[config.mk]
export PLATFORM = asap7
export DESIGN_NAME = uart_rx_ext
export DESIGN_NICKNAME = d
export VERILOG_FILES = /design/src/rtl/uart_rx_ext.sv
export SDC_FILE = /design/constraint.sdc
export NUM_CORES = 1
export LEC_CHECK = 0
export BUFFER_PORTS_ARGS = -buffer_cell BUFx2_ASAP7_75t_R
export CELL_PAD_IN_SITES_DETAIL_PLACEMENT = 1
export CELL_PAD_IN_SITES_GLOBAL_PLACEMENT = 2
export CORE_ASPECT_RATIO = 1.1
export CORE_MARGIN = 0.75
export CORE_UTILIZATION = 42
export CORNER = TC
export CTS_CLUSTER_SIZE = 30
export DETAILED_ROUTE_END_ITERATION = 8
export PLACE_DENSITY_LB_ADDON = 0.1
export SETUP_SLACK_MARGIN = 5.0
export SLEW_MARGIN = 20
export SYNTH_ARGS = -nofsm -noshare
export SYNTH_HDL_FRONTEND = slang
export SYNTH_SLANG_ARGS = --single-unit
[constraint.sdc]
# times in ps, capacitances in fF
create_clock -name CLK -period 510 [get_ports CLK]
set_input_delay 25.5 -clock CLK [delete_from_list [all_inputs] [get_ports CLK]]
set_output_delay 25.5 -clock CLK [all_outputs]
set_load 5 [all_outputs]
[src/rtl/uart_rx_ext.sv]
// Oversampling UART receiver: LSB-first payload, optional parity, one or two stop bits.
// Define UART_RX_MAJORITY_EN to take each bit value as a 2-of-3 vote around mid-bit.
module uart_rx_ext #(
  parameter int DATA_WIDTH        = 8,
  parameter int PRESCALE_WIDTH    = 6,
  parameter int BIT_COUNTER_WIDTH = 5
) (
  input  logic                      CLK,
  input  logic                      RST,
  input  logic                      RX_IN,
  input  logic [PRESCALE_WIDTH-1:0] Prescale,
  input  logic                      PAR_EN,
  input  logic                      PAR_TYP,
  input  logic                      STOP2,
  output logic [DATA_WIDTH-1:0]     P_DATA,
  output logic                      data_valid,
  output logic                      par_err,
  output logic                      stp_err,
  output logic                      busy
);

  localparam logic [2:0] IDLE   = 3'd0;
  localparam logic [2:0] START  = 3'd1;
  localparam logic [2:0] DATA   = 3'd2;
  localparam logic [2:0] PARITY = 3'd3;
  localparam logic [2:0] STOP   = 3'd4;
  localparam logic [2:0] DONE   = 3'd5;

  localparam logic [BIT_COUNTER_WIDTH-1:0] DATA_LAST = BIT_COUNTER_WIDTH'(DATA_WIDTH - 1);

  logic                         sync1, rx_s;
  logic [2:0]                   state;
  logic [PRESCALE_WIDTH-1:0]    edge_cnt, p_l;
  logic [BIT_COUNTER_WIDTH-1:0] bit_cnt;
  logic                         par_en_l, par_typ_l, stop2_l;
  logic [DATA_WIDTH-1:0]        shreg;
  logic                         par_bad, stp_bad;

  logic [PRESCALE_WIDTH-1:0]    sample_cnt;
  logic                         sample_pt, wrap, bit_val, stop_last;

`ifdef UART_RX_MAJORITY_EN
  // rx_s history: [1] is the value at sample_cnt-2, [0] at sample_cnt-1.
  logic [1:0] hist;

  always_ff @(posedge CLK) begin
    if (!RST) hist <= 2'b11;
    else      hist <= {hist[0], rx_s};
  end

  always_comb begin
    sample_cnt = (p_l >> 1) + 1'b1;
    bit_val    = (hist[1] & hist[0]) | (hist[1] & rx_s) | (hist[0] & rx_s);
  end
`else
  always_comb begin
    sample_cnt = p_l >> 1;
    bit_val    = rx_s;
  end
`endif

  always_comb begin
    sample_pt = (edge_cnt == sample_cnt);
    wrap      = (edge_cnt == p_l - 1'b1);
    stop_last = (bit_cnt == {{(BIT_COUNTER_WIDTH-1){1'b0}}, stop2_l});
  end

  assign busy = (state != IDLE);

  always_ff @(posedge CLK) begin
    if (!RST) begin
      // NOTE: synchroniser flops reset to the idle line level so that leaving reset is not mistaken for a start edge.
      sync1      <= 1'b1;
      rx_s       <= 1'b1;
      state      <= IDLE;
      edge_cnt   <= '0;
      bit_cnt    <= '0;
      p_l        <= '0;
      par_en_l   <= 1'b0;
      par_typ_l  <= 1'b0;
      stop2_l    <= 1'b0;
      shreg      <= '0;
      par_bad    <= 1'b0;
      stp_bad    <= 1'b0;
      P_DATA     <= '0;
      data_valid <= 1'b0;
      par_err    <= 1'b0;
      stp_err    <= 1'b0;
    end else begin
      sync1 <= RX_IN;
      rx_s  <= sync1;
      // NOTE: pulses default low every cycle; only the DONE branch raises them, which makes them exactly one cycle wide.
      data_valid <= 1'b0;
      par_err    <= 1'b0;
      stp_err    <= 1'b0;
      if (state != IDLE) edge_cnt <= wrap ? '0 : edge_cnt + 1'b1;

      case (state)
        IDLE: begin
          // The cycle in which rx_s is first seen low is edge count 0 of the start bit.
          if (!rx_s) begin
            state     <= START;
            edge_cnt  <= PRESCALE_WIDTH'(1);
            bit_cnt   <= '0;
            p_l       <= Prescale;
            par_en_l  <= PAR_EN;
            par_typ_l <= PAR_TYP;
            stop2_l   <= STOP2;
            par_bad   <= 1'b0;
            stp_bad   <= 1'b0;
          end
        end
        START: begin
          if (sample_pt && bit_val) begin
            state    <= IDLE;
            edge_cnt <= '0;
          end else if (wrap) begin
            state   <= DATA;
            bit_cnt <= '0;
          end
        end
        DATA: begin
          if (sample_pt) shreg <= {bit_val, shreg[DATA_WIDTH-1:1]};
          if (wrap) begin
            if (bit_cnt == DATA_LAST) begin
              state   <= par_en_l ? PARITY : STOP;
              bit_cnt <= '0;
            end else begin
              bit_cnt <= bit_cnt + 1'b1;
            end
          end
        end
        PARITY: begin
          if (sample_pt) par_bad <= (bit_val != (^shreg ^ par_typ_l));
          if (wrap) begin
            state   <= STOP;
            bit_cnt <= '0;
          end
        end
        STOP: begin
          if (wrap) bit_cnt <= bit_cnt + 1'b1;
          // The final stop bit ends at its sample point so a following start edge is not missed.
          if (sample_pt) begin
            if (!bit_val) stp_bad <= 1'b1;
            if (stop_last) begin
              state    <= DONE;
              edge_cnt <= '0;
            end
          end
        end
        DONE: begin
          state    <= IDLE;
          edge_cnt <= '0;
          par_err  <= par_bad;
          stp_err  <= stp_bad;
          if (!par_bad && !stp_bad) begin
            data_valid <= 1'b1;
            P_DATA     <= shreg;
          end
        end
        default: state <= IDLE;
      endcase
    end
  end

endmodule

==> summary.md, run 1 <==
| Metric | Value |
|---|---|
| Finish-stage setup viols | 0 |
| Startpoint Class | flop |
| Family with the most delay on the worst path | compound AO/OA/AOI/OAI gates |
| Pint | ~0.25 mW |
| DRT antenna net count | 0 |
| Slew @ Worst Pin | between 100 and 150 ps |
| DR WL M4 | roughly 31 um |
| Sequential share of the synthesized area | a little over a third |
| Outcome | finished, final reports clean |
| Top-Level Pins | 24 |
| Crit path time final | ~350 ps |
| FMAX | 2890 MHz |
| Net switching fraction of the power | between 30 and 40% |
| Pwr/cell area | approximately 9500 nW/um^2 |
| #FFs+latches synth | between 40 and 50 |
| MaxCap Viol Count | 0 |
| Static leakage | 38.2 nW |
| Avg Cell Area, Syn | 0.127 um^2 |
| Cells after Synth | around 290 |
| Worst-skew pair later-pin latency | roughly 60 ps |
| Buf+Inv Stages, Crit Path | 0 |
| Fin crit share | between 60 and 70% |
| RSZ-0062 raised after global routing | no |
| First-pass GRT wire length | 1.13 mm |
| CTS tree | done |
| Clock root cell | BUFx2 |
| Yosys warnings | 1 |
| Final Slew Violations | 0 |
| Post-synthesis cell type count | 34 |
| Cell Rows | 36 |
| Drt via density | 6.51 |
| GPL Wtd Cong | 0.527 |
| Smallest hold slack | a little over 8 ps |
| Fin worst setup slack | 164 ps |
| Die width | around 10 um |
| CP Capture Type | flop |
| Vias in the first global route | 2471 |
| Fin area | between 40 and 50 um^2 |
| GRT Residual Overflow | 0 |
| DRC | 0 |
| M3 wire len | 352 um |
| Largest net degree at the start of global routing | 47 |
| Clock skew | approximately 7 ps |
| Setup TNS | 0 ps |
| Initial Util | 42.6% |
| Share of cells above drive strength 1 | between 30% and 40% |
| Placed cell count | roughly 370 |
| Crit-path max FO | 7 |
| Worst Hold Class | in -> reg |
| Clock slew at reported path FFs | between 40 and 50 ps |
| Number of diodes | 0 |
| # resized after CTS | 0 |
| Total number of vias | approximately 2500 |
| Setup Crit Path Kind | reg -> reg |
| Hold Buf Count CTS | 6 |
| Share of total power in sequential cells | a little under two fifths |
| Placed Area | 39.3 um^2 |
| Share of total power in the clock network | roughly a fifth |
| Syn nets | roughly 300 |
| WP data arrival | 391 ps |
| # nets final | between 300 and 400 |
| Maximum VDD drop | 1710 uV |
| GRT Total Usage | 7.46% |
| Clock buffer count from CTS | 5 |
| Post-CTS Setup Repair Bufs | 0 |
| Final WL | 682 um |
| Slew margin rel. | 55.8% |
| Clk sinks | 46 |
| Worst-case clock buffer depth | 2 |
| FILL cells | 580 |
| Dpl hpwl | a little over 500 um |
| Final Hold Vio Count | 0 |
| Wl on M2 | 288 um |
| Combinational cell fraction of total power | between 40% and 50% |
| Htree depth | 2 |
| Avg WL per Cell | between 1.5 and 2 um |
| CP peak stage delay | a little under 90 ps |
| IO Port Bufs | 23 |
| Core Area | around 86 um^2 |
| Slowest-stage cell, CP | DFFHQNx1 |
| Required time worst endpoint | between 500 and 600 ps |
| Synth-to-layout area growth | 11.3% |
| Die area | approximately 120 um^2 |
| 1st-pass router iterations | 4 |
| Post-place setup slack | around 170 ps |
| Finished Layout Cells | 383 |
| Synth Cell Area | about 37 um^2 |
| Sw Pwr | between 0.1 and 0.15 mW |
| Height of the die | 11.3 um |
| Worst-path cell chain | AND4x2, XNOR2x2, OA211x2, OR2x2, OA21x2, NAND2x1, AO33x2 |
| Starting DRT DRC Count | a little over 90 |
==> registers in the layout, summed over array words and instances (netlist names) <==
register    count
edge_cnt        6
state           3
par_typ_l       1
bit_cnt         5
stop2_l         1
bit_val         1
stp_bad         1
par_en_l        1
data_valid      1
par_bad         1
shreg           8
P_DATA          8
par_err         1
sync1           1
p_l             6
stp_err         1
==> synth_stat cells (all sizes together) <==
| library cell | instances | share of area [%] |
|---|---|---|
| INV | 47 | 5.6 |
| DFFHQN | 46 | 37 |
| OA211 | 30 | 9.5 |
| NAND2 | 29 | 6.9 |
| AND3 | 18 | 4.3 |
| BUF | 15 | 3.2 |
| XNOR2 | 15 | 6.6 |
| OR2 | 11 | 2.6 |
| OR3 | 11 | 2.6 |
| OA21 | 10 | 2.8 |
| AO21 | 8 | 1.9 |
| AND2 | 6 | 1.4 |
| AND4 | 6 | 1.7 |
| AO33 | 4 | 1.6 |
| NAND3 | 4 | 1.7 |
| OAI21 | 4 | 1.3 |
| OR4 | 4 | 1.1 |
| XOR2 | 4 | 1.7 |
| AO22 | 3 | 1.1 |
| AND5 | 2 | 0.64 |
| AO32 | 2 | 0.68 |
| AOI21 | 2 | 0.64 |
| OR5 | 2 | 0.64 |
| AO211 | 1 | 0.64 |
| AO222 | 1 | 0.48 |
| AO31 | 1 | 0.64 |
| NOR2 | 1 | 0.24 |
| NOR3 | 1 | 0.44 |
| OA31 | 1 | 0.60 |
==> metrics by stage <==
stage | util, % | total power, mW
after floorplan | - | 0.295
after global placement | 45.6 | 0.316
after detailed placement | 45.6 | 0.316
after CTS | 47.4 | 0.390
after global routing | 47.4 | 0.402
final | 47.4 | 0.388
==> worst min-delay path: stages <==
cell and delay [ps]:
BUFx2 15, BUFx2 17, OA211x2 30
==> final timing paths <==
path	start	to	slack (ps)	depth (start not counted)
worst max register to register	p_l[1]	bit_cnt[4]	164	7
worst min register to register	sync1	bit_val	44	1
worst max-delay path	p_l[1]	bit_cnt[4]	164	7
worst min-delay path	STOP2	stop2_l	8	3
==> layer usage <==
metal  track usage [%]  share of wire (%)  vias up
M5                1.71                1.5        0
M2                16.3                 42     1358
M1                   -                  -     1033
M6                   0                  0        0
M3                16.0                 52       81
M7                   0                  0        -
M4                1.99                4.5       20
==> layout make-up <==
class / instances / area, um^2 / area share, %
Timing Repair Buffer: 29 / 2.11 / 5.18
Clock buffer: 7 / 1.01 / 2.46
Sequential cell: 46 / 13.4 / 32.9
Inverter: 47 / 2.06 / 5.04
Tap cell: 72 / 2.10 / 5.14
Multi-Input combinational cell: 181 / 20.0 / 49.1
Clock inverter: 1 / 0.102 / 0.250
==> logic make-up (layout without fill, tap and decap cells) <==
kind of cell	count (synthesis)	count (layout)	synth area share, %
xor+xnor	19	19	8.39
flops	46	46	36.6
simple gates	95	95	24.4
compound gates	67	67	21.8
buf+inv	62	84	8.82
==> layout by cell type (no fill, tap or decap), drive strengths merged, types with 2 or more instances in the layout <==
cell type / instances
NAND2: 29
AO32: 2
AND4: 6
OR4: 4
NAND3: 4
AOI21: 2
XNOR2: 15
DFFHQN: 46
OR2: 11
OA21: 10
INV: 48
AND3: 18
OR3: 11
AND2: 6
AO33: 4
AO21: 8
BUF: 36
XOR2: 4
OA211: 30
AND5: 2
OR5: 2
OAI21: 4
AO22: 3
==> power groups by stage <==
stage	registers [mW]	logic [mW]	clock network [mW]
final	0.147	0.164	0.0768
after global placement	0.152	0.164	0
after detailed placement	0.152	0.164	0
after floorplan	0.145	0.150	0
after CTS	0.147	0.166	0.0780
after global routing	0.148	0.174	0.0809
(Power assumes the default switching activity.)
==> run 2, diff against run 1 <==
- CORE_UTILIZATION: 42 -> 35
- clock period: 510 -> 305 ps (I/O delays scaled with it)
==> summary.md, run 2 (same netlist as run 1, synthesis figures left out) <==
| Metric | Value |
|---|---|
| WP data arrival | 383 ps (-8 ps) |
| Required time worst endpoint | 363 ps (-192 ps) |
| Slew margin rel. | 69.4% (+14 points) |
| Maximum VDD drop | 4050 uV (+140%) |
| CTS tree | done |
| Number of diodes | 0 (unchanged) |
| Synth-to-layout area growth | 22.1% |
| Fin area | 44.8 um^2 (+9.7%) |
| Placed Area | 42.4 um^2 (+7.9%) |
| Clock slew at reported path FFs | 42 ps (-6 ps) |
| Smallest hold slack | 0.229 ps (-8.02 ps) |
| Finish-stage setup viols | 13 (+13) |
| Total Power | 0.683 mW (+76%) |
| First-pass GRT wire length | 1.20 mm (+6.1%) |
| Die width | 11.3 um (+8.2%) |
| Pint | 0.439 mW (+77%) |
| Height of the die | 12.2 um (+8.3%) |
| Vias in the first global route | 2621 (+6.1%) |
| GPL Wtd Cong | 0.580 (+10%) |
| CP Capture Type | flop |
| Sw Pwr | 0.244 mW (+75%) |
| Slowest-stage cell, CP | DFFHQNx1 |
| Die area | 138 um^2 (+17%) |
| Htree depth | 2 (unchanged) |
| CP peak stage delay | 68 ps (-21 ps) |
| Fin crit share | 107% (+39 points) |
| Critical path startpoint | p_l[1] |
| DR WL M4 | 26 um (-16%) |
| Dpl hpwl | 552 um (+7.9%) |
| M3 wire len | 377 um (+7.1%) |
| # nets final | 364 (+13%) |
| DRT antenna net count | 0 (unchanged) |
| FMAX | 3070 MHz (+6.4%) |
| Net switching fraction of the power | 35.8% (-0.24 points) |
| R2r startpoint | p_l[1] |
| Most frequent cells in the layout | DFFHQNx1, INVx1, BUFx2 |
| Clock buffer count from CTS | 5 (unchanged) |
| Violated checks | negative setup slack |
| Combinational cell fraction of total power | 49.2% (+6.9 points) |
| Worst-skew pair later-pin latency | 58 ps (about the same) |
| Worst-case clock buffer depth | 2 (unchanged) |
| Largest net degree at the start of global routing | 46 (-2.1%) |
| DRC | 0 (unchanged) |
| Worst Hold Launch | RST |
| Setup Crit Path Kind | reg -> reg |
| Clock root cell | BUFx2 |
| Wl on M2 | 308 um (+6.9%) |
| IO Port Bufs | 23 (unchanged) |
| Core Area | 102 um^2 (+19%) |
| MaxCap Viol Count | 0 (unchanged) |
| GRT Total Usage | 6.82% (-0.64 points) |
| Clk sinks | 46 (unchanged) |
| Total number of vias | 2653 (+6.5%) |
| Starting DRT DRC Count | 91 (-2.2%) |
| Final WL | 729 um (+6.9%) |
| Cell Rows | 39 (+8.3%) |
| Outcome | complete, but fails checks |
| Crit-path max FO | 7 (unchanged) |
| Final Hold Vio Count | 0 (unchanged) |
| Fin worst setup slack | -20.6 ps (-184 ps) |
| Drt via density | 6.16 (-5.4%) |
| Share of total power in the clock network | 16.7% (-3.1 points) |
| Top-Level Pins | 24 (unchanged) |
| 1st-pass router iterations | 4 (unchanged) |
| Final Slew Violations | 0 (unchanged) |
| Clock skew | 6.45 ps (-0.549 ps) |
| RSZ-0062 raised after global routing | yes |
| Pwr/cell area | 15300 nW/um^2 (+61%) |
| Worst Hold Class | in -> reg |
| Crit path time final | 326 ps (-20.8 ps) |
| Worst-path cell chain | BUFx3, XNOR2x1, OR3x1, AO32x2, OR2x2, OA21x2, AO22x1, AO33x2 |
| Initial Util | 35.8% (-6.8 points) |
| GRT Residual Overflow | 0 (unchanged) |
| Slew @ Worst Pin | 97.8 ps (-43.8 ps) |
| Avg WL per Cell | 1.69 um (-5.0%) |
| Largest registers | P_DATA: 8 flops, shreg: 8 flops |
| Static leakage | 45.5 nW (+19%) |
| Startpoint Class | flop |
| Share of total power in sequential cells | 34.1% (-3.8 points) |
| Share of cells above drive strength 1 | 47.6% (+8.7 points) |
-- run 2: cell types whose count changed in the layout (fill, tap and decap cells not counted), sizes merged --
cell | previous run | this run
BUF | 36 | 78
-- run 2: stage by stage --
step | std cells | setup TNS, ps | worst slack [ps] | util [%]
6_report | 431 | -171 | -20.6 | 43.7
3_3_place_gp | 407 | -85.5 | -17.9 | 41.4
3_5_place_dp | 407 | -100 | -20.1 | 41.4
2_1_floorplan | 289 | -15.0 | -4.41 | -
4_1_cts | 430 | -160 | -25.5 | 43.6
5_1_grt | 431 | -303 | -28.1 | 43.7
-- run 2: layout make-up --
| type | instances | area (um^2) |
|---|---|---|
| fill | 664 | 57.6 |
| timing repair buffer | 71 | 5.83 |
| sequential | 46 | 13.4 |
| clock inverter | 1 | 0.0729 |
| inverter | 47 | 2.08 |
| tap | 78 | 2.27 |
| multi-input combinational | 181 | 20.2 |
| clock buffer | 7 | 0.875 |
-- run 2: power by group through the flow --
stage          clock [mW]  combinational [mW]  sequential [mW]
3_3_place_gp            0               0.325            0.242
6_report            0.114               0.336            0.233
5_1_grt             0.121               0.354            0.235
4_1_cts             0.117               0.336            0.233
3_5_place_dp            0               0.325            0.242
2_1_floorplan           0               0.251            0.243
-- run 2: layer usage --
metal	vias up	part of all wire, %	GRT usage, %
M4	20	3.6	1.67
M2	1451	42	15.3
M3	67	52	14.3
M5	0	2.2	1.75
M7	-	0	0
M1	1115	-	-
M6	0	0	0
-- run 2: worst max-delay path, delay by kind of cell, from the launching register on --
kind | cells | cell delay [ps]
compound gates | 4 | 142
flops | 1 | 68
simple gates | 2 | 59
buf+inv | 1 | 30
xor+xnor | 1 | 24
-- run 2: what timing repair did --
action                                  4_1_cts  5_1_grt
hold buffers                                 11        0
endpoints found under the hold margin         5        0
pin swaps                                    18       16
endpoints found under the setup margin       12       14
resized for setup                             2        3
setup buffers                                 4        1
cloned                                        0        0
-- run 2: final timing paths --
path            endpoint  slack, ps  cells past startpoint
max           bit_cnt[1]        -21                      8
min          edge_cnt[2]        0.2                      4
max reg2reg   bit_cnt[1]        -21                      8
min reg2reg      bit_val         44                      1
==> run 3, diff against run 2 <==
- GPL_TIMING_DRIVEN: default -> 0
- SKIP_LAST_GASP: default -> 1
==> summary.md, run 3 (same netlist as run 1, synthesis figures left out) <==
| Metric | Value |
|---|---|
| DRC | 0 (unchanged) |
| GRT Residual Overflow | 0 (unchanged) |
| Startpoint Class | flop |
| Placed cell count | 389 (-4.4%) |
| Reg2Reg Setup Slack | -20 ps (about the same) |
| Critical path startpoint | p_l[1] |
| Clock slew at reported path FFs | 42 ps (about the same) |
| Finish-stage setup viols | 11 (-2) |
| Starting DRT DRC Count | 48 (-47%) |
| DRT antenna net count | 0 (unchanged) |
| R2r startpoint | p_l[1] |
| Dpl hpwl | 562 um (+2.0%) |
| Worst-path cell chain | BUFx6f, AND4x2, XNOR2x2, OA211x2, OR2x2, OA21x2, AO22x1, AO33x2 |
| Family with the most delay on the worst path | compound AO/OA/AOI/OAI gates |
| Clk sinks | 46 (unchanged) |
| Total Power | 0.663 mW (-3.0%) |
| Clock buffer count from CTS | 5 (unchanged) |
| Share of cells above drive strength 1 | 48.0% (+0.37 points) |
| Setup TNS | -113 ps (+57.8 ps) |
| FMAX | 3080 MHz (+0.30%) |
| Cell Rows | 39 (unchanged) |
| Worst-skew pair later-pin latency | 57 ps (about the same) |
| Area occupied by multi-input gates | 20.4 um^2 (+1.1%) |
| Final WL | 760 um (+4.3%) |
| Register area | 13.5 um^2 (+0.33%) |
| Largest registers | P_DATA: 8 flops, shreg: 8 flops |
| CTS tree | done |
| R2R depth | 8 (unchanged) |
| Required time worst endpoint | 363 ps (about the same) |
| Slowest-stage cell, CP | DFFHQNx1 |
| Crit path depth | 8 (unchanged) |
| Outcome | complete, but fails checks |
| Synth-to-layout area growth | 20.7% |
| Worst-case clock buffer depth | 2 (unchanged) |
| Placed Area | 40.6 um^2 (-4.3%) |
| Final Hold Vio Count | 0 (unchanged) |
| GPL Wtd Cong | 0.544 (-6.2%) |
| WP data arrival | 383 ps (about the same) |
| Static leakage | 44.5 nW (-2.2%) |
| Utilization after layout | 43.3% (-0.48 points) |
| MaxCap Viol Count | 0 (unchanged) |
| Fin worst setup slack | -19.6 ps (+0.968 ps) |
| CP Capture Type | flop |
| R2r endpoint | bit_cnt[1] |
| Buf+Inv Stages, Crit Path | 1 (unchanged) |
| Fin crit share | 106% (-0.32 points) |
| Htree depth | 2 (unchanged) |
| Height of the die | 12.2 um (unchanged) |
| Vias in the first global route | 2723 (+3.9%) |
| Die width | 11.3 um (unchanged) |
| RSZ-0062 raised after global routing | yes |
| Crit-path max FO | 7 (unchanged) |
| Most frequent cells in the layout | INVx1, BUFx2, DFFHQNx1 |
| GRT Total Usage | 7.09% (+0.27 points) |
| Finished Layout Cells | 422 (-2.1%) |
| CP endpoint | bit_cnt[1] |
| Smallest hold slack | 2.44 ps (+2.21 ps) |
| Largest net degree at the start of global routing | 14 (-70%) |
| Pwr/cell area | 15000 nW/um^2 (-1.9%) |
| Top-Level Pins | 24 (unchanged) |
| Setup Crit Path Kind | reg -> reg |
| Post-place setup slack | -24.0 ps (-3.90 ps) |
| Final Slew Violations | 0 (unchanged) |
| Total number of vias | 2671 (+0.68%) |
| Clock skew | 4.90 ps (-1.54 ps) |
| Clock root cell | BUFx2 |
| FILL cells | 670 (+0.90%) |
| 1st-pass router iterations | 4 (unchanged) |
| Violated checks | negative setup slack |
| Core Area | 102 um^2 (unchanged) |
| Drt via density | 6.33 (+2.8%) |
| Worst Hold Class | in -> reg |
| Maximum VDD drop | 3840 uV (-5.1%) |
| CP peak stage delay | 62 ps (-7 ps) |
| First-pass GRT wire length | 1.25 mm (+3.6%) |
| Avg WL per Cell | 1.80 um (+6.5%) |
| Initial Util | 35.8% (unchanged) |
| Die area | 138 um^2 (unchanged) |
| Slew margin rel. | 82.0% (+13 points) |
| Slew @ Worst Pin | 57.5 ps (-40.3 ps) |
| # nets final | 356 (-2.2%) |
| IO Port Bufs | 22 (-4.3%) |
| Fin area | 44.3 um^2 (-1.1%) |
| Number of diodes | 0 (unchanged) |
| Crit path time final | 325 ps (-0.968 ps) |
## run 3: how the worst min path moves through the flow
stage                     startpoint       end  slack (ps)  depth (start not counted)
final                            RST  state[1]           2                          3
after floorplan                RX_IN     sync1          25                          1
after CTS                        RST  state[1]           2                          3
after global routing             RST  state[1]           2                          3
after detailed placement       RX_IN     sync1          42                          2
after global placement         RX_IN     sync1          42                          2
## run 3: routing by layer
layer	routed length, um	up-vias	share of wire, %	GRT usage [%]
M7	0	-	0	0
M6	0	0	0	0
M5	18	0	2.4	1.78
M4	31	22	4.1	1.76
M3	407	83	54	15.7
M2	303	1469	40	14.9
M1	-	1097	-	-
## run 3: final cells by class
class / instances / area share, %
buffer: 15 / 3.06
clock buffer: 7 / 1.75
inverter: 47 / 4.68
multi-input combinational: 181 / 46.1
sequential: 46 / 30.4
tap: 78 / 5.14
timing repair buffer: 48 / 8.82
## run 3: worst min-delay path, delay by kind of cell
family / cells / cell delay (ps)
compound gates: 2 / 40
buf+inv: 1 / 24
## run 3: power breakdown
part	internal (mW)	switching, mW	leakage [nW]
logic	0.163	0.159	33.2
clock network	0.0442	0.0584	0.955
registers	0.217	0.0216	10.3
## run 3: timing repair
action	4_1_cts	5_1_grt
pin swaps	8	17
cloned	0	1
hold buffers	10	0
hold endpoints to repair	5	0
setup endpoints to repair	17	23
setup buffers	8	7
resized for setup	11	10
